## src/rtl/logic_unit_pipe.sv

```systemverilog
// Registered eight-function bitwise logic unit with accumulator feedback and saturating op counter.
// Latency: one cycle from accept to out_s/out_valid; up to two results held (main + skid).
// Backpressure: in_ready = ~skid_valid, a pure register output with no combinational path from out_ready.
module logic_unit_pipe #(
   parameter int WIDTH = 8,
   parameter int CNT_W = 8
) (
   input  logic             clk,
   input  logic             rst,
   input  logic             in_valid,
   output logic             in_ready,
   input  logic [WIDTH-1:0] in_a,
   input  logic [WIDTH-1:0] in_b,
   input  logic [2:0]       op,
   input  logic             acc_mode,
   input  logic             acc_clear,
   output logic             out_valid,
   input  logic             out_ready,
   output logic [WIDTH-1:0] out_s,
   output logic [WIDTH-1:0] acc,
   output logic [CNT_W-1:0] op_count
);

   localparam logic [CNT_W-1:0] CNT_ONE = CNT_W'(1);
   localparam logic [CNT_W-1:0] CNT_MAX = '1;

   logic [WIDTH-1:0] opa;
   logic [WIDTH-1:0] res;
   logic [WIDTH-1:0] main_dat;
   logic [WIDTH-1:0] skid_dat;
   logic             main_vld;
   logic             skid_vld;
   logic             accept;
   logic             main_free;

   assign in_ready  = ~skid_vld;
   assign accept    = in_valid & ~skid_vld;
   assign main_free = ~main_vld | out_ready;
   assign out_valid = main_vld;
   assign out_s     = main_dat;

   // Clear takes priority so a clear+accumulate op starts the chain from zero.
   always_comb begin
      opa = in_a;
      if (acc_clear)
         opa = '0;
      else if (acc_mode)
         opa = acc;
   end

   always_comb begin
      res = '0;
      case (op)
         3'd0: res = ~opa;
         3'd1: res = ~in_b;
         3'd2: res = opa | in_b;
         3'd3: res = ~(opa | in_b);
         3'd4: res = opa & in_b;
         3'd5: res = ~(opa & in_b);
         3'd6: res = opa ^ in_b;
         3'd7: res = ~(opa ^ in_b);
         default: res = '0;
      endcase
   end

   // Data registers only load on a real accept, so X operands while idle never reach state.
   always_ff @(posedge clk) begin
      if (rst) begin
         main_vld <= 1'b0;
         main_dat <= '0;
         skid_vld <= 1'b0;
         skid_dat <= '0;
      end else if (main_free) begin
         if (skid_vld) begin
            main_vld <= 1'b1;
            main_dat <= skid_dat;
            skid_vld <= accept;
            if (accept)
               skid_dat <= res;
         end else begin
            main_vld <= accept;
            if (accept)
               main_dat <= res;
         end
      end else if (accept) begin
         skid_vld <= 1'b1;
         skid_dat <= res;
      end
   end

   always_ff @(posedge clk) begin
      if (rst)
         acc <= '0;
      else if (accept && acc_mode)
         acc <= res;
      else if (acc_clear)
         acc <= '0;
   end

   always_ff @(posedge clk) begin
      if (rst)
         op_count <= '0;
      else if (accept && (op_count != CNT_MAX))
         op_count <= op_count + CNT_ONE;
   end

endmodule

```

## config.mk

```make
export PLATFORM = ihp-sg13g2
export DESIGN_NAME = logic_unit_pipe
export DESIGN_NICKNAME = d
export VERILOG_FILES = /design/src/rtl/logic_unit_pipe.sv
export SDC_FILE = /design/constraint.sdc
export NUM_CORES = 1
export LEC_CHECK = 0
export ABC_AREA = 1
export BUFFER_PORTS_ARGS = -buffer_cell sg13g2_buf_1
export CORE_MARGIN = 25
export CORE_UTILIZATION = 30
export DETAILED_ROUTE_END_ITERATION = 8
export SYNTH_ARGS = -nofsm -noshare
export SYNTH_HDL_FRONTEND = slang
export SYNTH_SLANG_ARGS = --single-unit
```

## constraint.sdc

```tcl
create_clock -name clk -period 1.74 [get_ports clk]
set_input_delay 0.261 -clock clk [delete_from_list [all_inputs] [get_ports clk]]
set_output_delay 0.261 -clock clk [all_outputs]
set_load 0.01 [all_outputs]
```

==> results.tsv, run 1 <==
metric	value	unit
post-CTS setup buffer count	0	
synthesized cell area	4620	um2
Setup-failing EPs final	0	
first-pass GRT wire length	16900	um
largest family of logic cells by synthesized area	simple AND/OR/NAND/NOR gates	
Post-DRT Antenna Nets	0	
CP Data Arrival Time	1.37	ns
Slew headroom	85.6	%
Yosys warning count	1	
Synth Flop Type	dfrbpq_1	
leading area contributor after synthesis	dfrbpq_1	
Detailed Place HPWL	8770	um
initial core utilization	31.0	%
Worst R2R End	op_count[5]	
Clock Latency Late Sink	0.23	ns
Netlist cell types	25	
DRT Wirelength	10700	um
final-report hold violation count	0	
Multi-input gate area	2530	um2
Period minus WS final	1.27	ns
crit path from	acc_mode	
Worst Skew	0.00525	ns
critical path endpoint	skid_dat[4]	
tap cells	0	
die height	174	um
area delta synth->final	14.3	%
final period utilization	72.9	%
Synth top area share	36.0	%
Residual DRC	0	
Leakage	606	nW
NetSw	401	uW
CP required	1.85	ns
Post-CTS Resized	0	
status	finished, final reports clean	
Slowest cell on crit path	buf_1	
clock root buffer	buf_4	
CP cell instances	buf_1, buf_1, nor2_1, nor2b_2, nand2_1, a21oi_1, nand3_1, nor2b_1, nand2_1, inv_1, a21oi_1	
number of cells on the critical path	11	
compound-cell area share of the yosys netlist	11.5	%
largest cells by area after synthesis	dfrbpq_1 (36%), nand2_1 (15%), a21oi_1 (8.6%), nand3_1 (7.8%), nor2_1 (6.0%)	
total power	1.80	mW
syn avg cell area	12.4	um2
IO buf count	50	
cts bufs inserted	9	
H-tree levels	3	
Slew @ Worst Pin	0.362	ns
DIE AREA	30300	um2
Final Slew Violations	0	
kind of end point of the critical path	flop	
ANT cells	0	
worst path bufs/invs	3	
Seq/Total Area, Yosys	36.0	%
max-fanout violation count	0	
Switching Share	22.3	%
floorplan core area	14900	um2
cell family with most CP delay	simple AND/OR/NAND/NOR gates	
clock tree buffer depth	2	
Hold/Removal Path Class	input pin to flop	
Max Fclk	0.789	GHz
Commonest cells post-synth	nand2_1 (96), a21oi_1 (44), nand3_1 (40), nor2_1 (38)	
post-synthesis share of cell area spent on xor and xnor gates	0.314	%
WS Path Type	input pin to flop	
hold_buf cts	0	
Critical Path Max Stage Delay	0.21	ns
simple-gate portion of the synthesized area	42.8	%
Syn Inst Count	374	
RSZ-0062 raised after global routing	no	
Seq cells post-synth	34	
drt initial violations	156	
Reg2Reg Depth	8	
vias per cell	5.41	
final layout net count	496	
WL/cell	22.5	um
internal power	1.40	mW
sequential share of power	62.1	%
I/O Pins	51	
Power per Cell Area	340	nW/um2
initial antenna violation count	0	
multiplexer share of the synthesized area	0	%
GP Congestion	0.490	
combinational cell fraction of total power	15.4	%
share of cells above drive strength 1	9.26	%
Fillers	1046	
gr ovfl total	0	
Worst-path clk slew	0.04	ns
number of global-route vias before repair	2597	
maximum vdd drop	0.00264	V
hold slack	0.253	ns
CTS tree	done	
First-pass DRT Iterations	4	
Sink Count	34	
top-count cell post-synth	nand2_1	
# rows	32	
Die Wd	174	um
max_cap viols	0	
Total GRT Usage	4.88	%
clock share of power	22.5	%
Critical Path Start Type	input pin	
critical path peak fanout	7	
largest net degree at the start of global routing	9	
register area	1670	um2
via count	2569	
Final TNS setup	0	ns
reg2reg start	op_count[0]	
setup slack, reg-to-reg	0.61	ns
[power groups by stage]
stage                     combinational, mW  sequential (mW)  clock, mW
after floorplan                       0.194             1.13          0
after global placement                0.271             1.13          0
after detailed placement              0.277             1.13          0
after CTS                             0.278             1.12      0.418
after global routing                  0.316             1.12      0.449
final                                 0.276             1.12      0.405
[layout by cell type (no fill, tap or decap), drive strengths merged]
cell type	n
xnor2	1
nor2	42
buf	74
a21oi	45
nand4	6
inv	43
nor3	10
nand3	40
nand2	107
tiehi	34
dfrbpq	34
nand2b	7
o21ai	13
nor2b	19
[metrics by stage]
step | util, % | area, um2 | std cells | setup slack, ns
6_report | 35.4 | 5290 | 475 | 0.472
2_1_floorplan | - | 4860 | 407 | 0.658
4_1_cts | 35.4 | 5290 | 475 | 0.478
3_5_place_dp | 34.3 | 5120 | 460 | 0.234
5_1_grt | 35.4 | 5290 | 475 | 0.349
3_3_place_gp | 34.3 | 5120 | 460 | 0.281
[cell type report]
class | instances | share of cell area (%)
timing repair buffer | 65 | 8.92
multi-input combinational | 290 | 47.8
inverter | 37 | 4.05
clock buffer | 9 | 2.47
sequential | 34 | 31.5
clock inverter | 6 | 0.618
tie | 34 | 4.67
[cells by family after synthesis]
| family | count (synthesis) |
|---|---|
| other | 1 |
| AND/OR/NAND/NOR | 231 |
| AO/OA/AOI/OAI | 58 |
| flip-flops | 34 |
| XOR/XNOR | 1 |
| buffers and inverters | 49 |
[routing by layer]
layer   wire [um]  global-route usage [%]  vias to the layer above  part of all wire (%)
Metal2       6130                    13.2                     1103                    57
Metal4        351                  0.0435                        0                   3.3
Metal1          -                       -                     1393                     -
Metal5          0                       0                        -                     0
Metal3       4210                    7.00                       73                    39
[flip-flops by register name, summed over array words and instances (netlist names)]
| signal | flops |
|---|---|
| acc | 8 |
| op_count | 8 |
| out_s | 8 |
| skid_dat | 8 |
| out_valid | 1 |
| skid_vld | 1 |
[how the worst min path moves through the flow]
stage,from,to,slack (ns),cells after the start
4_1_cts,rst,op_count[0],0.25,2
2_1_floorplan,out_s[0],out_s[0],0.30,2
5_1_grt,out_ready,skid_vld,0.24,4
3_5_place_dp,out_s[6],out_s[6],0.30,2
3_3_place_gp,out_s[5],out_s[5],0.30,2
6_report,rst,op_count[2],0.25,2
Note: power is estimated with default switching activity, not from simulation.
==> inputs of run 2 (changes only) <==
Clock period 1.74 ns to 1.2 ns, I/O delays scaled along.
==> results.tsv, run 2 (synthesized netlist as in run 1, its figures left out) <==
metric	value	unit	change
via count	2649		+3.1%
crit path from	op_count[0]		
GR peak layer	Metal2		
Critical Path Max Stage Delay	0.20	ns	about the same
gr ovfl total	0		unchanged
Sink Count	34		unchanged
Worst-path clk slew	0.04	ns	about the same
clock root buffer	buf_4		
largest net degree at the start of global routing	9		unchanged
drt initial violations	90		-42%
maximum vdd drop	0.0119	V	+350%
internal power	2.06	mW	+47%
setup slack, reg-to-reg	0.08	ns	-0.53 ns
# rows	32		unchanged
first-pass GRT wire length	16900	um	+0.34%
Critical Path Start Type	flop		
IO buf count	50		unchanged
Period minus WS final	1.12	ns	
Setup-failing EPs final	0		unchanged
final period utilization	93.2	%	
CP Data Arrival Time	1.23	ns	-0.14 ns
Leakage	593	nW	-2.2%
die height	174	um	unchanged
initial core utilization	31.0	%	unchanged
CP cell instances	nand3_1, nor2b_2, nand3_1, nor2b_2, a21oi_2, nand3_1, nand2b_1, nor2b_1		
hold slack	0.182	ns	-0.0706 ns
cell family with most CP delay	simple AND/OR/NAND/NOR gates		
CP required	1.31	ns	-0.54 ns
Post-DRT Antenna Nets	0		unchanged
RSZ-0062 raised after global routing	yes		
Slowest cell on crit path	dfrbpq_2		
kind of end point of the critical path	flop		
cts bufs inserted	9		unchanged
Die Wd	174	um	unchanged
worst path bufs/invs	0		-3
max_cap viols	0		unchanged
Residual DRC	0		unchanged
most used cell, CP	nand3_1		
First-pass DRT Iterations	4		unchanged
H-tree levels	3		unchanged
Multi-input gate area	2540	um2	+0.57%
critical path peak fanout	6		-1
NetSw	562	uW	+40%
hold path startpoint	rst		
Power per Cell Area	467	nW/um2	+37%
Final TNS setup	0	ns	unchanged
CTS tree	done		
final-report hold violation count	0		unchanged
Slew @ Worst Pin	0.328	ns	-0.0338 ns
initial antenna violation count	0		unchanged
Metal4 usage	0	%	-0.043 points
ANT cells	0		unchanged
Metal2 global-route usage	12.7	%	-0.46 points
sequential share of power	61.9	%	-0.2 points
area delta synth->final	21.3	%	
Fillers	1029		-1.6%
Worst Skew	0.00318	ns	-0.00208 ns
floorplan core area	14900	um2	unchanged
number of global-route vias before repair	2644		+1.8%
clock tree buffer depth	2		unchanged
vias per cell	5.29		-2.2%
final instance area	5610	um2	+6.1%
WL/cell	21.4	um	-4.8%
Final Instance Count excl. Fillers	501		+5.5%
Detailed Place HPWL	8790	um	+0.27%
Total GRT Usage	4.85	%	-0.029 points
Slew headroom	86.9	%	+1.3 points
clock share of power	21.4	%	-1.1 points
most common cell after layout, fill and taps aside	nand2_1		
Max Fclk	0.894	GHz	
Switching Share	21.5	%	-0.80 points
final layout net count	522		+5.2%
Clock Latency Late Sink	0.22	ns	about the same
global-route Metal3 utilization	7.30	%	+0.29 points
status	finished, final reports clean		
register area	1670	um2	+0.33%
leading cell types in the layout, fill and taps excluded	nand2_1 (96), buf_1 (78), a21oi_1 (44)		
reg2reg start	op_count[0]		
DRT Wirelength	10700	um	+0.41%
Placed Instance Area	5360	um2	+4.6%
I/O Pins	51		unchanged
Final Slew Violations	0		unchanged
WS Path Type	flop to flop		
Hold/Removal Path Class	input pin to flop		
combinational cell fraction of total power	16.6	%	+1.2 points
DIE AREA	30300	um2	unchanged
DP Cell Count	477		+3.7%
GP Congestion	0.483		-1.5%
tap cells	0		unchanged
share of cells above drive strength 1	12.6	%	+3.3 points
max-fanout violation count	0		unchanged
## run 2: cell types whose count changed in the layout (fill, tap and decap cells not counted)
| cell | previous run | this run |
|---|---|---|
| buf_1 | 65 | 78 |
| buf_2 | 0 | 6 |
| buf_8 | 0 | 6 |
| dfrbpq_1 | 34 | 31 |
| dfrbpq_2 | 0 | 3 |
| buf_4 | 9 | 10 |
| nor2_1 | 38 | 37 |
| nor2_2 | 4 | 5 |
| nor2b_1 | 14 | 13 |
| nor2b_2 | 5 | 6 |
| nor3_1 | 4 | 3 |
| nor3_2 | 6 | 7 |
## run 2: cell type report
cell class | count | share of cell area [%]
clock inverter | 6 | 0.582
inverter | 37 | 3.82
multi-input combinational | 290 | 45.3
clock buffer | 9 | 2.33
tie | 34 | 4.40
sequential | 34 | 29.8
timing repair buffer | 91 | 13.8
## run 2: power groups by stage
stage / Sequential [mW] / Combinational (mW) / Clock (mW)
6_report: 1.62 / 0.435 / 0.561
5_1_grt: 1.62 / 0.497 / 0.635
4_1_cts: 1.62 / 0.432 / 0.582
3_5_place_dp: 1.64 / 0.430 / 0
3_3_place_gp: 1.64 / 0.418 / 0
2_1_floorplan: 1.64 / 0.281 / 0
## run 2: path summary, 6_finish.rpt
kind / end / cells after the start
hold reg to reg: out_s[4] / 2
setup / recovery: op_count[5] / 8
setup reg to reg: op_count[5] / 8
hold / removal: op_count[2] / 2
## run 2: per-stage QoR
stage	worst slack [ns]	power (mW)	utilization, %
after floorplan	0.162	1.92	-
after global placement	-0.105	2.06	35.9
after detailed placement	-0.150	2.07	35.9
after CTS	0.0191	2.63	37.0
after global routing	-0.0276	2.76	37.6
final	0.0813	2.62	37.6
## run 2: repair_timing
action,4_1_cts,5_1_grt
setup endpoints to repair,0,15
hold buffers,0,0
setup buffers,0,9
gates resized for setup,0,7
hold endpoints to repair,0,0
## run 2: layer usage
layer,vias up,wire (um)
Metal4,0,378
Metal1,1448,-
Metal3,63,4390
Metal2,1138,5960
Metal5,-,0
==> inputs of run 3 (changes only) <==
Settings changed: BUFFER_PORTS_ARGS -buffer_cell sg13g2_buf_1 to not set, CORE_ASPECT_RATIO set to 0.7, CORE_UTILIZATION 30 to 24, DONT_BUFFER_PORTS set to 1.
==> results.tsv, run 3 (synthesized netlist as in run 1, its figures left out) <==
metric	value	unit	change
IO buf count	0		-100%
max_cap viols	0		unchanged
worst path bufs/invs	1		+1
maximum vdd drop	0.00683	V	-43%
initial core utilization	24.7	%	-6.3 points
kind of end point of the critical path	flop		
Worst Skew	0.00478	ns	+0.00161 ns
Leakage	857	nW	+45%
hold slack	0.0644	ns	-0.118 ns
DRT Wirelength	11000	um	+2.3%
Worst-path clk slew	0.03	ns	about the same
Hold Path End	op_count[6]		
CP required	1.25	ns	-0.06 ns
I/O Pins	51		unchanged
Worst R2R End	op_count[1]		
# rows	30		-6.3%
number of global-route vias before repair	2427		-8.2%
cts bufs inserted	9		unchanged
Hold/Removal Path Class	input pin to flop		
Max Fclk	0.926	GHz	+3.6%
WS Path Type	flop to flop		
GP Congestion	0.485		+0.31%
initial antenna violation count	0		unchanged
Place WS	-0.0141	ns	+0.135 ns
hold path startpoint	rst		
WL/cell	24.9	um	+17%
First-pass DRT Iterations	5		+1
gr ovfl total	0		unchanged
Clock Latency Late Sink	0.17	ns	-0.05 ns
Slew headroom	85.4	%	-1.6 points
Reg2Reg Depth	9		+1
critical path peak fanout	6		unchanged
tap cells	0		unchanged
die height	166	um	-4.6%
final instance area	5160	um2	-8.1%
cell family with most CP delay	simple AND/OR/NAND/NOR gates		
vias per cell	5.59		+5.7%
WL Metal2	5740	um	-3.7%
area delta synth->final	11.6	%	
Period minus WS final	1.08	ns	-0.0391 ns
clock root buffer	buf_8		
Setup-failing EPs final	0		unchanged
first-pass GRT wire length	16500	um	-2.3%
DIE AREA	35900	um2	+18%
status	finished, final reports clean		
DR WL Metal4	248	um	-34%
CTS tree	done		
ANT cells	0		unchanged
floorplan core area	18700	um2	+25%
final layout net count	461		-12%
most common cell after layout, fill and taps aside	nand2_1		
CP cell instances	nand3_1, nor2b_2, nand3_1, nor2b_2, a21oi_2, inv_4, nor2b_1, nor2_1, nor3_2		
hold_buf cts	0		unchanged
clock tree buffer depth	2		unchanged
CP Data Arrival Time	1.13	ns	-0.10 ns
Slowest cell on crit path	dfrbpq_1		
H-tree levels	3		unchanged
drt initial violations	257		+190%
hold depth	1		-1
Detailed Place HPWL	9010	um	+2.4%
Post-DRT Antenna Nets	0		unchanged
Die Wd	216	um	+24%
Slew @ Worst Pin	0.367	ns	+0.0391 ns
via count	2460		-7.1%
final period utilization	90.0	%	-3.3 points
Power per Cell Area	558	nW/um2	+20%
final-report hold violation count	0		unchanged
Final Slew Violations	0		unchanged
leading cell types in the layout, fill and taps excluded	nand2_1 (96), a21oi_1 (44), nand3_1 (40), inv_1 (40), nor2_1 (38)		
largest net degree at the start of global routing	25		+16
setup slack, reg-to-reg	0.12	ns	+0.04 ns
Placed Instance Area	4860	um2	-9.3%
Residual DRC	0		unchanged
Final WS setup	0.120	ns	+0.0391 ns
routed length on Metal3	4990	um	+14%
share of cells above drive strength 1	11.4	%	-1.2 points
Critical Path Start Type	flop		
reg2reg start	op_count[0]		
max-fanout violation count	0		unchanged
Sink Count	34		unchanged
Critical Path Max Stage Delay	0.19	ns	about the same
Total GRT Usage	4.11	%	-0.74 points
-- run 3: cell count changes in the layout (fill, tap and decap cells not counted), sizes merged --
| cell | before | now |
|---|---|---|
| buf | 100 | 39 |
-- run 3: final cells by class --
cell class	instances	area (um2)
fill	1322	13600
multi-input combinational	290	2530
sequential	34	1670
timing repair buffer	30	256
tie	34	247
inverter	37	214
clock buffer	9	212
clock inverter	6	32.7
-- run 3: repair_timing --
item | CTS | global route
setup buffers | 0 | 7
setup endpoints to repair | 0 | 7
endpoints found under the hold margin | 0 | 0
gates resized for setup | 0 | 1
-- run 3: power by group --
| part | switching, mW | internal, mW |
|---|---|---|
| combinational | 0.221 | 0.125 |
| clock | 0.334 | 0.565 |
| sequential | 0.0299 | 1.60 |
| total | 0.585 | 2.29 |
-- run 3: per-stage QoR --
step / setup TNS (ns) / util [%] / power, mW / instances
3_3_place_gp: 0 / 25.9 / 1.98 / 418
2_1_floorplan: 0 / - / 1.92 / 407
6_report: 0 / 27.6 / 2.88 / 440
4_1_cts: 0 / 27.2 / 2.91 / 433
5_1_grt: -0.0202 / 27.6 / 3.02 / 440
3_5_place_dp: -0.0227 / 25.9 / 1.99 / 418
-- run 3: routing by layer --
metal / share of wire (%) / GRT usage (%)
Metal3: 45 / 7.03
Metal4: 2.3 / 0.0121
Metal5: 0 / 0
Metal2: 52 / 9.62
-- run 3: worst max path at each step --
stage                     start           to  slack, ns  cells past startpoint
floorplan           op_count[1]  op_count[5]       0.16                      8
global placement          op[2]       acc[7]       0.05                      9
detailed placement        op[2]       acc[7]      -0.01                      9
CTS                 op_count[2]  op_count[1]       0.07                      8
global route        op_count[0]  op_count[1]      -0.02                      9
finish              op_count[0]  op_count[1]       0.12                      9
